## config.mk

```make
export PLATFORM = asap7
export DESIGN_NAME = mem_access_unit
export DESIGN_NICKNAME = d
export VERILOG_FILES = /design/src/rtl/mem_access_unit.sv
export SDC_FILE = /design/constraint.sdc
export NUM_CORES = 1
export LEC_CHECK = 0
export ABC_AREA = 1
export BUFFER_PORTS_ARGS = -buffer_cell BUFx4_ASAP7_75t_R
export CORE_MARGIN = 2
export CORE_UTILIZATION = 57
export CORNER = TC
export DETAILED_ROUTE_END_ITERATION = 8
export GPL_TIMING_DRIVEN = 0
export PLACE_DENSITY = 0.83
export REMOVE_ABC_BUFFERS = 1
export SYNTH_ARGS = -nofsm -noshare
export SYNTH_HDL_FRONTEND = slang
export SYNTH_SLANG_ARGS = --single-unit
```

## constraint.sdc

```tcl
# times in ps, capacitances in fF
create_clock -name clk -period 380 [get_ports clk]
set_input_delay 0 -clock clk [delete_from_list [all_inputs] [get_ports clk]]
set_output_delay 0 -clock clk [all_outputs]
set_load 5 [all_outputs]
```

## src/rtl/mem_access_unit.sv

```systemverilog
// Purpose : RV32I load/store unit in front of a single-port word memory (no byte enables).
// Latency : load RD_LATENCY+1, SW 2, SB/SH RD_LATENCY+2, fault 1 cycle(s) from accept to resp_valid.
// Backpr. : one request in flight; req_ready low while busy; resp_* is a one-cycle pulse with no backpressure.
//
// Ports:
//   clk, reset                 - clock, synchronous active-high reset
//   req_valid/req_ready        - request handshake (accept when both high)
//   req_store, req_funct3      - operation select (RV32I funct3 encoding)
//   req_addr, req_wdata, req_rd- byte address, store data, destination tag
//   resp_valid                 - completion pulse qualifying resp_rdata/resp_rd/resp_fault
//   mem_address, mem_we        - word address (low two bits zero) and write enable
//   mem_data_out, mem_data_in  - write data (zero when not writing) and read data
module mem_access_unit #(
  parameter int ADDR_W     = 32,
  parameter int RD_LATENCY = 1
) (
  input  logic              clk,
  input  logic              reset,
  input  logic              req_valid,
  output logic              req_ready,
  input  logic              req_store,
  input  logic [2:0]        req_funct3,
  input  logic [ADDR_W-1:0] req_addr,
  input  logic [31:0]       req_wdata,
  input  logic [4:0]        req_rd,
  output logic              resp_valid,
  output logic [31:0]       resp_rdata,
  output logic [4:0]        resp_rd,
  output logic              resp_fault,
  output logic [ADDR_W-1:0] mem_address,
  output logic [31:0]       mem_data_out,
  input  logic [31:0]       mem_data_in,
  output logic              mem_we
);

  typedef enum logic [1:0] {
    IDLE  = 2'd0,
    READ  = 2'd1,
    WRITE = 2'd2,
    RESP  = 2'd3
  } state_t;

  // Last value of the READ-cycle counter; the read word is taken on the
  // edge that ends the cycle in which the counter equals this value.
  localparam logic [3:0] LAT_LAST = 4'(RD_LATENCY - 1);

  state_t      state;
  logic [3:0]  lat_cnt;

  // Captured request. Only the byte lane of the address is kept here because
  // the word part lives in mem_address for the whole memory access. Only the
  // low halfword of store data is kept: a full-word store is issued straight
  // from req_wdata at accept and never needs it later.
  logic        store_q;
  logic [2:0]  funct3_q;
  logic [1:0]  lane_q;
  logic [15:0] wdata_lo_q;
  logic [4:0]  rd_q;

  logic        accept;
  logic        req_illegal;
  logic        req_misaligned;
  logic        req_fault;
  logic        req_is_sw;

  logic [7:0]  ld_byte;
  logic [15:0] ld_half;
  logic [31:0] ld_ext;
  logic [31:0] st_merged;

  assign accept = req_valid && req_ready;

  // Fault classification of the incoming request, evaluated only at accept.
  always_comb begin
    req_illegal = 1'b0;
    if (req_store) begin
      req_illegal = (req_funct3 > 3'd2);
    end else begin
      req_illegal = (req_funct3 == 3'd3) || (req_funct3 == 3'd6) || (req_funct3 == 3'd7);
    end
  end

  // funct3[1:0] gives the access size for every legal code (LBU/LHU share
  // it with LB/LH); for illegal codes the misalignment term is irrelevant.
  always_comb begin
    req_misaligned = 1'b0;
    case (req_funct3[1:0])
      2'd1:    req_misaligned = req_addr[0];
      2'd2:    req_misaligned = (req_addr[1:0] != 2'b00);
      default: req_misaligned = 1'b0;
    endcase
  end

  assign req_fault = req_illegal || req_misaligned;
  assign req_is_sw = req_store && (req_funct3 == 3'd2);

  // Lane selection from the word currently presented by memory.
  always_comb begin
    ld_byte = mem_data_in[7:0];
    case (lane_q)
      2'd0: ld_byte = mem_data_in[7:0];
      2'd1: ld_byte = mem_data_in[15:8];
      2'd2: ld_byte = mem_data_in[23:16];
      2'd3: ld_byte = mem_data_in[31:24];
      default: ld_byte = mem_data_in[7:0];
    endcase
    ld_half = lane_q[1] ? mem_data_in[31:16] : mem_data_in[15:0];
  end

  // Sign or zero extension according to the captured load type.
  always_comb begin
    ld_ext = mem_data_in;
    case (funct3_q)
      3'd0:    ld_ext = {{24{ld_byte[7]}}, ld_byte};
      3'd1:    ld_ext = {{16{ld_half[15]}}, ld_half};
      3'd4:    ld_ext = {24'd0, ld_byte};
      3'd5:    ld_ext = {16'd0, ld_half};
      default: ld_ext = mem_data_in;
    endcase
  end

  // Read-modify-write merge for SB/SH: the addressed lane takes the new
  // data, every other byte of the word read back is preserved.
  always_comb begin
    st_merged = mem_data_in;
    if (funct3_q[1:0] == 2'd0) begin
      case (lane_q)
        2'd0: st_merged[7:0]   = wdata_lo_q[7:0];
        2'd1: st_merged[15:8]  = wdata_lo_q[7:0];
        2'd2: st_merged[23:16] = wdata_lo_q[7:0];
        2'd3: st_merged[31:24] = wdata_lo_q[7:0];
        default: st_merged = mem_data_in;
      endcase
    end else begin
      if (lane_q[1]) begin
        st_merged[31:16] = wdata_lo_q;
      end else begin
        st_merged[15:0]  = wdata_lo_q;
      end
    end
  end

  // Control FSM. All outputs are registered so that each state's output
  // values appear in the cycle the state is occupied.
  always_ff @(posedge clk) begin
    if (reset) begin
      state        <= IDLE;
      lat_cnt      <= 4'd0;
      req_ready    <= 1'b1;
      resp_valid   <= 1'b0;
      resp_rdata   <= 32'd0;
      resp_rd      <= 5'd0;
      resp_fault   <= 1'b0;
      mem_address  <= '0;
      mem_data_out <= 32'd0;
      mem_we       <= 1'b0;
      store_q      <= 1'b0;
      funct3_q     <= 3'd0;
      lane_q       <= 2'd0;
      wdata_lo_q   <= 16'd0;
      rd_q         <= 5'd0;
    end else begin
      case (state)
        IDLE: begin
          if (accept) begin
            store_q    <= req_store;
            funct3_q   <= req_funct3;
            lane_q     <= req_addr[1:0];
            wdata_lo_q <= req_wdata[15:0];
            rd_q       <= req_rd;
            req_ready  <= 1'b0;
            if (req_fault) begin
              // Faults skip memory entirely; mem_address stays zero.
              state      <= RESP;
              resp_valid <= 1'b1;
              resp_fault <= 1'b1;
              resp_rdata <= 32'd0;
              resp_rd    <= req_rd;
            end else begin
              mem_address <= {req_addr[ADDR_W-1:2], 2'b00};
              lat_cnt     <= 4'd0;
              if (req_is_sw) begin
                // Full-word store needs no read-back.
                state        <= WRITE;
                mem_we       <= 1'b1;
                mem_data_out <= req_wdata;
              end else begin
                state <= READ;
              end
            end
          end
        end

        READ: begin
          if (lat_cnt == LAT_LAST) begin
            lat_cnt <= 4'd0;
            if (store_q) begin
              // Same word address stays up for the write-back.
              state        <= WRITE;
              mem_we       <= 1'b1;
              mem_data_out <= st_merged;
            end else begin
              state       <= RESP;
              mem_address <= '0;
              resp_valid  <= 1'b1;
              resp_rdata  <= ld_ext;
              resp_rd     <= rd_q;
              resp_fault  <= 1'b0;
            end
          end else begin
            lat_cnt <= lat_cnt + 4'd1;
          end
        end

        WRITE: begin
          state        <= RESP;
          mem_we       <= 1'b0;
          mem_data_out <= 32'd0;
          mem_address  <= '0;
          resp_valid   <= 1'b1;
          resp_rdata   <= 32'd0;
          resp_rd      <= rd_q;
          resp_fault   <= 1'b0;
        end

        RESP: begin
          // resp_rdata/resp_rd/resp_fault keep their value; only the
          // strobe drops.
          state      <= IDLE;
          resp_valid <= 1'b0;
          req_ready  <= 1'b1;
        end

        default: begin
          state        <= IDLE;
          lat_cnt      <= 4'd0;
          req_ready    <= 1'b1;
          resp_valid   <= 1'b0;
          mem_we       <= 1'b0;
          mem_data_out <= 32'd0;
          mem_address  <= '0;
        end
      endcase
    end
  end

endmodule

```

==> impl_results.md, run 1 <==
* Critical path buffer and inverter count at 5
* Sw Ratio at 42.15%
* CP endpoint kind: flip-flop
* Antenna cells at 0
* First-pass GRT wire length at 6286 µm
* DP Wirelength at 2563 µm
* Initial DRC Count at 200
* Fin. Hold Viols at 0
* Final GP Congestion at 0.5660
* Clk Tree Root Cell: BUFx4
* DP Cell Count at 1474
* Post-Synthesis Cell Area at 138.8 µm²
* Worst r2r src: lane_q[1]$_SDFFE_PP0P_
* Grt ovf at 0
* Reg2reg setup slack at 0.3 ps
* Period minus WS final at 379.7 ps
* Power Internal at 1.367 mW
* Reg2reg end: resp_rdata[2]$_SDFFE_PP0P_
* Min-Delay Path Class: in -> reg
* Min-Delay Startpoint: mem_data_in[23]
* Synth cell types at 26
* Crit-path cells: CKINVDCx8 > OA21x2 > NOR2x1 > BUFx2 > AOI21x1 > BUFx2 > NAND2x1 > BUFx2 > AOI21x1 > BUFx2
* Startpoint Class: flip-flop
* CTS tree: done
* Psw at 0.9965 mW
* Die height at 19.61 µm
* Fraction of layout cells with a size suffix above 1 at 44.51%
* Yosys warns at 1
* GR Util All Layers at 12.65%
* Crit Path Max Fanout at 47
* Family with the most delay on the worst path: buffers and inverters
* Cell mode on critical path: BUFx2
* Fmax at 2634 MHz
* Num CTS Buffers at 17
* Nets@finish at 1852
* Setup crit end: resp_rdata[2]$_SDFFE_PP0P_
* Die area at 384.4 µm²
* M4 wire length at 519 µm
* Via count at 13100
* Setup crit start: lane_q[1]$_SDFFE_PP0P_
* Worst-Skew Late Latency at 87 ps
* Post-Place Worst Slack at -168.3 ps
* Clock skew at 6.482 ps
* DP Area at 162.5 µm²
* H-tree levels at 4
* Final Instance Area at 197.4 µm²
* Worst path slowest cell: DFFHQNx2
* Worst slew pin tran at 215.9 ps
* Register area share after synthesis at 28.57%
* CTS Buffer Depth at 2
* Clk sink count at 136
* Final setup vio count at 0
* Static leakage at 190.2 nW
* Max_slew headroom at 32.53%
* Crit share post-route at 99.91%
* Core area at 239.3 µm²
* Row Count at 57
* Mean routed wirelength per cell at 2.252 µm
* TritonRoute pass-1 iters at 4
* Residual DRC at 0
* Routed vias/inst at 7.001
* Fraction of power consumed by the clock network at 21.3%
* Post-Syn Instances at 1218
* Worst vdd ir at 5.142 mV
* Vias in the first global route at 11970
* Fin worst setup slack at 0.3312 ps
* Hold_ws at 2.999 ps
* Clk slew on worst S/H paths at 17 ps
* Die W at 19.61 µm
* Data required, critical path at 451 ps
* Final WL at 4213 µm
* Worst-case reg-to-reg path depth at 10
* Logic gate share of total power at 54.2%
* Critical setup path kind: reg -> reg
* Crit-path max cell delay at 103 ps
* Syn avg cell area at 0.1140 µm²
* Area growth syn-to-layout at 42.21%
* Top-level I/O count at 213
* Largest net degree at the start of global routing at 48
* M3 WL at 2165 µm
* Slew Limit Fails at 0
* Seq pwr share at 24.5%
* M2 wire length at 1326 µm
* Initial core utilization at 58.00%
* I/O Buffers at 210
* Critical Path AT at 451 ps
* ANT nets after route at 0
* Final cell count without fillers at 1871
* Max_cap viols at 0
* Status: finished clean
* Crit path depth at 10
* Seq cells post-synth at 136
* Pwr Density at 11970 nW/µm²
* Core Util, Final at 82.49%
==> power by group through the flow <==
stage | registers, mW | clock network, mW | logic, mW
2_1_floorplan | 0.596 | 0 | 0.787
3_3_place_gp | 0.602 | 0 | 1.01
3_5_place_dp | 0.594 | 0 | 1.09
4_1_cts | 0.581 | 0.502 | 1.23
5_1_grt | 0.582 | 0.517 | 1.32
6_report | 0.579 | 0.503 | 1.28
==> through the flow <==
stage / power, mW / setup TNS [ps]
global placement: 1.615 / -39829
finish: 2.364 / 0
detailed placement: 1.684 / -7561
global route: 2.423 / -7.528
floorplan: 1.384 / -25328
CTS: 2.318 / 0
==> worst reg2reg max path: cells and delay by family, from the launching register on <==
family          cells  stage delay [ps]
simple gates        2               25
flops               1              103
buf+inv             5              150
compound gates      3               86
==> metal layers <==
| layer | vias to the layer above | share of wire (%) | global-route usage, % |
|---|---|---|---|
| M7 | - | 0 | 0 |
| M6 | 0 | 0 | 0 |
| M1 | 4953 | - | - |
| M3 | 1029 | 51 | 26.88 |
| M5 | 0 | 4.8 | 4.185 |
| M4 | 189 | 12 | 4.033 |
| M2 | 6927 | 31 | 26.16 |
==> logic make-up (layout without fill, tap and decap cells) <==
logic type | count (synthesis) | count (layout) | synth area share, %
xor+xnor | 1 | 1 | 0.1155
flops | 136 | 136 | 28.57
buf+inv | 252 | 788 | 10.31
compound gates | 456 | 456 | 37.14
other cells | 1 | 2 | 0.03151
simple gates | 372 | 374 | 23.84
==> timing repair <==
item	4_1_cts	5_1_grt
gates cloned	2	0
endpoints found under the hold margin	132	30
resized for setup	15	6
setup buffers	11	11
setup endpoints to repair	92	45
pin swaps	4	2
hold buffers	306	35
==> synthesized netlist by cell type <==
| library cell | count | area [µm²] |
|---|---|---|
| NAND2x1 | 242 | 21.17 |
| AOI21x1 | 182 | 21.23 |
| OAI21x1 | 168 | 19.60 |
| INVx1 | 155 | 6.780 |
| DFFHQNx1 | 136 | 39.66 |
| BUFx2 | 75 | 5.468 |
| NOR2x1 | 61 | 5.336 |
| AND2x2 | 53 | 4.636 |
| OA21x2 | 42 | 4.287 |
| AO21x1 | 36 | 3.149 |
| OA211x2 | 27 | 3.149 |
| BUFx3 | 8 | 0.6998 |
| BUFx4f | 6 | 0.6998 |
| INVx2 | 5 | 0.2916 |
| NOR2x2 | 5 | 0.7290 |
| OR2x2 | 4 | 0.3499 |
| NAND2x2 | 3 | 0.4374 |
| BUFx5 | 2 | 0.2333 |
| AND3x1 | 1 | 0.08748 |
| BUFx6f | 1 | 0.1458 |
| NAND3x1 | 1 | 0.1604 |
| OAI22x1 | 1 | 0.1458 |
| OR3x1 | 1 | 0.08748 |
| OR4x1 | 1 | 0.1021 |
| TIELOx1 | 1 | 0.04374 |
| XOR2x2 | 1 | 0.1604 |
==> layout make-up <==
cell class	count	area (µm²)
multi-input cells	831	85.45
repair buffers	596	54.69
fillers	929	41.92
flip-flops and latches	136	39.75
inverters	160	7.392
clock buffers	22	5.001
well taps	114	3.324
clock inverters	10	1.735
tie cells	2	0.08748
==> worst min-delay path by stage <==
stage | endpoint | cells after the start
floorplan | lat_cnt[1]$_SDFFE_PP0P_ | 1
global placement | rd_q[3]$_SDFFE_PP0P_ | 2
detailed placement | lane_q[1]$_SDFFE_PP0P_ | 2
CTS | resp_rdata[28]$_SDFFE_PP0P_ | 5
global route | mem_data_out[6]$_SDFFE_PP0P_ | 7
finish | resp_rdata[23]$_SDFFE_PP0P_ | 6
==> flip-flops by register name, summed over array words and instances, names as in the netlist <==
register	cells
mem_data_out	32
resp_rdata	32
mem_address	30
wdata_lo_q	16
rd_q	5
resp_rd	5
lat_cnt	4
funct3_q	3
lane_q	2
state	2
mem_we	1
req_ready	1
resp_fault	1
resp_valid	1
store_q	1
==> cells in the final DEF, fill, tap and decap left out, drive strengths merged <==
| cell type | instances |
|---|---|
| DFFHQN | 136 |
| AND2 | 53 |
| INV | 166 |
| AOI21 | 182 |
| OA211 | 27 |
| OR2 | 4 |
| OA21 | 42 |
| NOR2 | 67 |
| XOR2 | 1 |
| OR4 | 1 |
| OR3 | 1 |
| OAI22 | 1 |
| BUF | 618 |
| CKINVDC | 4 |
| NAND2 | 246 |
| TIELO | 2 |
| NAND3 | 1 |
| AND3 | 1 |
| OAI21 | 168 |
| AO21 | 36 |
No activity file was read; power rests on OpenSTA's default activity.
==> inputs of run 2 (changes only) <==
CORE_MARGIN = not set   (was 2)
CORE_UTILIZATION = 50   (was 57)
MAX_ROUTING_LAYER = M5   (was not set)
PLACE_DENSITY = 0.74   (was 0.83)
==> run 2 against run 1 <==
Compared with the run above:
- sequential share of layout area grew 0.29 points
- core utilization shrank 11 points
- critical endpoint is now mem_data_out[13]$_SDFFE_PP0P_
- count of clock-buffer cells in the layout shrank 3
- routed wire length shrank 15%
- register-to-register slack gained 8 ps
- die area shrank 9.4%
- critical path type unchanged
- first-iteration DRC count shrank 23%
- combinational power shrank 5%
- worst setup slack gained 7.5 ps
- power shrank 4.0%
- non-clock buffer count shrank 37
- final cell count shrank 1.6%
- largest power group unchanged
- highest routed layer unchanged
==> impl_results.md, run 2 (synthesis gave the netlist of run 1 again) <==
* Setup TNS at 0 ps
* H-tree levels at 4
* Initial DRC Count at 155
* Via count at 12250
* Die height at 18.66 µm
* Fmax at 2687 MHz
* I/O Buffers at 210
* Final GP Congestion at 0.6040
* Crit-path max cell delay at 72 ps
* Routed vias/inst at 6.655
* Max_cap viols at 0
* Clock skew at 5.558 ps
* Pwr Density at 11660 nW/µm²
* Crit share post-route at 97.94%
* Largest registers: mem_data_out: 32 flops, resp_rdata: 32 flops, mem_address: 30 flops
* Static leakage at 185.6 nW
* Unrepaired setup endpoints after global routing: false
* CTS Buffer Depth at 2
* Cell mode on critical path: NOR2x2
* First-pass GRT wire length at 5690 µm
* Row Count at 61
* Data required, critical path at 456 ps
* Residual DRC at 0
* Worst path slowest cell: DFFHQNx2
* Nets@finish at 1815
* Clk sink count at 136
* Core area at 273.9 µm²
* Slew Limit Fails at 0
* Max_slew headroom at 29.50%
* Grt ovf at 0
* DP Area at 163.2 µm²
* Num CTS Buffers at 17
* Initial core utilization at 50.68%
* Final setup vio count at 0
* Crit Path Max Fanout at 18
* Clk slew on worst S/H paths at 17 ps
* Die area at 348.3 µm²
* Vias in the first global route at 11500
* ANT nets after route at 0
* Final Instance Area at 194.7 µm²
* Most frequent cells in the layout: BUFx2, NAND2x1, BUFx4
* DP Wirelength at 2409 µm
* M3 WL at 1734 µm
* CTS tree: done
* Worst-Skew Late Latency at 85 ps
* Filler cell count at 1333
* Fin. Hold Viols at 0
* CP endpoint kind: flip-flop
* Worst vdd ir at 6.036 mV
* Mean routed wirelength per cell at 1.944 µm
* Top-level I/O count at 213
* Min-Delay Path Class: in -> reg
* TritonRoute pass-1 iters at 4
* M4 wire length at 332 µm
* M2 wire length at 1365 µm
* GR Util All Layers at 16.47%
* Status: finished clean
* Critical Path AT at 449 ps
* Largest net degree at the start of global routing at 48
* Startpoint Class: flip-flop
* Area growth syn-to-layout at 40.24%
* Die W at 18.66 µm
* Period minus WS final at 372.2 ps
* Clk Tree Root Cell: BUFx4
* Critical setup path kind: reg -> reg
* Worst slew pin tran at 225.6 ps
* Most common cell after layout, fill and taps aside: BUFx2
* Fraction of layout cells with a size suffix above 1 at 43.28%
* Pwr Total at 2.270 mW
* Antenna cells at 0
* Crit-path cells: INVx2 > NOR2x2 > OA21x2 > NOR2x2 > NAND2x2 > NOR2x2 > BUFx6f > NAND2x1 > AOI21x1
* Final WL at 3578 µm
## run 2: path summary, 6_finish.rpt
check	end	depth (start not counted)	start	slack, ps
worst min register to register	resp_valid$_SDFFE_PP0P_	1	resp_valid$_SDFFE_PP0P_	54
worst min-delay path	mem_data_out[30]$_SDFFE_PP0P_	7	req_wdata[30]	2
worst max register to register	mem_data_out[13]$_SDFFE_PP0P_	9	state[1]$_SDFFE_PP0P_	8
worst max-delay path	mem_data_out[13]$_SDFFE_PP0P_	9	state[1]$_SDFFE_PP0P_	8
## run 2: power breakdown
| group | leakage (nW) | switching, mW | total (mW) | internal [mW] |
|---|---|---|---|---|
| registers | 30.6 | 0.0426 | 0.582 | 0.540 |
| clock network | 8.01 | 0.208 | 0.464 | 0.256 |
| logic | 147 | 0.717 | 1.22 | 0.507 |
| total | 186 | 0.967 | 2.27 | 1.30 |
## run 2: routing by layer
metal  global-route usage, %  vias to the layer above  share of wire [%]
M7                         -                        -                  0
M6                         -                        0                  0
M5                     3.217                        0                4.1
M4                     2.956                      151                9.3
M3                     25.59                      703                 48
M2                     29.73                     6519                 38
M1                         -                     4878                  -
## run 2: critical path, delay by kind of cell (launching register included)
kind	cells	cell delay, ps
AO/OA/AOI/OAI	2	46
AND/OR/NAND/NOR	5	165
buffers and inverters	2	46
flip-flops	1	72
## run 2: through the flow
stage | util [%] | hold WS, ps | instances | setup WS, ps
finish | 71.08 | 1.822 | 1841 | 7.839
detailed placement | 59.57 | 27.99 | 1483 | -194.8
CTS | 70.55 | -34.19 | 1828 | 3.611
global placement | 57.17 | 44.50 | 1459 | -554.3
floorplan | - | -5.291 | 1127 | -378.9
global route | 71.08 | -0.03948 | 1841 | 0.5175
## run 2: timing repair
| item | in CTS | in global routing |
|---|---|---|
| gates cloned | 2 | 0 |
| resized for setup | 15 | 8 |
| hold buffers | 305 | 12 |
| pin swaps | 5 | 4 |
| setup buffers | 7 | 1 |
| endpoints found under the setup margin | 94 | 53 |
| endpoints found under the hold margin | 133 | 9 |
## run 2: cell type report
cell class	instances	area [µm²]	share of cell area, %
sequential	136	39.76	20.42
tap	122	3.558	1.827
multi-input combinational	831	85.51	43.92
timing repair buffer	559	52.07	26.74
inverter	160	7.392	3.797
clock inverter	12	2.085	1.071
clock buffer	19	4.243	2.179
tie	2	0.08748	0.04493
==> inputs of run 3 (changes only) <==
CORE_UTILIZATION = 45   (was 50)
PLACE_DENSITY = 0.68   (was 0.74)
==> run 3 against run 2 <==
Compared with the run above:
- final cell count rose by 0.98%
- non-clock buffer count rose by 11
- largest power group unchanged
- via count up 0.64%
- clock power increased by 7.1%
- sequential share of layout area decreased by 0.070 points
- global-route usage shrank 1.3 points
- clock skew increased by 0.23 ps
- hold slack gained 1.3 ps
- first-iteration DRC count is 14% lower
==> impl_results.md, run 3 (synthesis gave the netlist of run 1 again) <==
* CTS Buffer Depth at 2
* Final GP Congestion at 0.6216
* Grt ovf at 0
* I/O Buffers at 210
* TritonRoute pass-1 iters at 4
* Largest registers: mem_data_out: 32 flops, resp_rdata: 32 flops, mem_address: 30 flops
* Post-Place Worst Slack at -215.6 ps
* Crit Path Max Fanout at 14
* Mean routed wirelength per cell at 1.964 µm
* Final setup vio count at 0
* Crit share post-route at 97.93%
* Core area at 302.3 µm²
* GR Util All Layers at 15.17%
* Die area at 382.8 µm²
* Die height at 19.56 µm
* Fmax at 2687 MHz
* Antenna cells at 0
* Worst-Skew Late Latency at 86 ps
* Via count at 12330
* Initial core utilization at 45.92%
* Period minus WS final at 372.2 ps
* Data required, critical path at 447 ps
* Final cell count without fillers at 1859
* Max_slew headroom at 29.16%
* Final WL at 3652 µm
* Hold depth at 6
* Most frequent cells in the layout: BUFx2, NAND2x1, BUFx4
* Hold_ws at 3.096 ps
* Routed vias/inst at 6.632
* Worst hold endpoint: resp_rd[0]$_SDFFE_PP0P_
* DP Wirelength at 2463 µm
* Fraction of layout cells with a size suffix above 1 at 43.44%
* Clk slew on worst S/H paths at 16 ps
* Top-level I/O count at 213
* Clk sink count at 136
* Final Instance Area at 195.3 µm²
* Unrepaired setup endpoints after global routing: false
* Static leakage at 188.0 nW
* DP Area at 163.1 µm²
* Pwr Density at 11860 nW/µm²
* Most common cell after layout, fill and taps aside: BUFx2
* Worst-case reg-to-reg path depth at 9
* Num CTS Buffers at 17
* Register Area at 39.75 µm²
* CTS tree: done
* Slew Limit Fails at 0
* Filler cell count at 1588
* Nets@finish at 1826
* Area growth syn-to-layout at 40.67%
* Critical Path AT at 439 ps
* Reg2reg setup slack at 8 ps
* Worst path slowest cell: DFFHQNx2
* Worst vdd ir at 4.776 mV
* Reg2reg end: resp_rdata[1]$_SDFFE_PP0P_
* H-tree levels at 4
* First-pass GRT wire length at 5733 µm
* Vias in the first global route at 11350
* Initial DRC Count at 134
* CP endpoint kind: flip-flop
* Min-Delay Startpoint: req_rd[0]
* Residual DRC at 0
* Crit-path max cell delay at 97 ps
* Area of the multi-input gates at 85.28 µm²
* Startpoint Class: flip-flop
* Cell mode on critical path: NAND2x1
* Status: finished clean
* DP Cell Count at 1489
* Die W at 19.56 µm
* Worst r2r src: lane_q[0]$_SDFFE_PP0P_
* Row Count at 64
* Crit-path cells: INVx3 > NAND2x1 > AO21x1 > NAND2x1 > OAI21x1 > BUFx2 > NAND2x1 > BUFx2 > AOI21x1
* Critical setup path kind: reg -> reg
* Max_cap viols at 0
* Fin worst setup slack at 7.848 ps
* Clock skew at 5.787 ps
* ANT nets after route at 0
* Fin. Hold Viols at 0
* Worst slew pin tran at 226.7 ps
* Clk Tree Root Cell: BUFx4
* Largest net degree at the start of global routing at 48
* Min-Delay Path Class: in -> reg
* Pwr Total at 2.316 mW
==> run 3: per-stage QoR <==
stage,TNS [ps],util [%]
after floorplan,-25328,-
after global placement,-41470,51.86
after detailed placement,-9178,53.96
after CTS,0,63.90
after global routing,0,64.60
final,0,64.60
==> run 3: final cells by class <==
cell class	instances	share of cell area [%]
Timing Repair Buffer	570	27.15
Tap cell	128	1.911
Sequential cell	136	20.35
Clock inverter	9	0.4330
Multi-Input combinational cell	831	43.67
Clock buffer	23	2.665
Inverter	160	3.778
Tie cell	2	0.04479
==> run 3: timing repair <==
item,CTS,global route
cloned,2,0
resized for setup,13,6
setup buffers,8,14
pin swaps,5,3
hold endpoints to repair,129,7
hold buffers,307,7
endpoints found under the setup margin,92,57
==> run 3: metal layers <==
| metal | wire length [µm] | vias to the layer above | global-route usage [%] |
|---|---|---|---|
| M2 | 1415 | 6614 | 27.19 |
| M5 | 141 | 0 | 3.188 |
| M4 | 317 | 146 | 2.627 |
| M7 | 0 | - | - |
| M3 | 1778 | 668 | 23.58 |
| M1 | - | 4901 | - |
| M6 | 0 | 0 | - |
==> run 3: worst max path at each step <==
stage	startpoint	endpoint	slack, ps	cells after the start
2_1_floorplan	lane_q[1]$_SDFFE_PP0P_	resp_rdata[16]$_SDFFE_PP0P_	-379	7
3_3_place_gp	lane_q[1]$_SDFFE_PP0P_	resp_rdata[29]$_SDFFE_PP0P_	-577	7
3_5_place_dp	lane_q[1]$_SDFFE_PP0P_	resp_rdata[29]$_SDFFE_PP0P_	-216	8
4_1_cts	lane_q[1]$_SDFFE_PP0P_	resp_rdata[31]$_SDFFE_PP0P_	1	9
5_1_grt	lane_q[0]$_SDFFE_PP0P_	resp_rdata[1]$_SDFFE_PP0P_	3	9
6_report	lane_q[0]$_SDFFE_PP0P_	resp_rdata[1]$_SDFFE_PP0P_	8	9
==> run 3: worst max-delay path, delay by kind of cell, from the launching register on <==
kind	cells	cell delay, ps
buf+inv	3	82
simple gates	3	87
compound gates	3	81
flops	1	97
==> run 3: power breakdown <==
group | internal (mW) | total, mW | switching (mW)
logic | 0.517 | 1.24 | 0.728
clock network | 0.302 | 0.497 | 0.195
registers | 0.540 | 0.575 | 0.0344
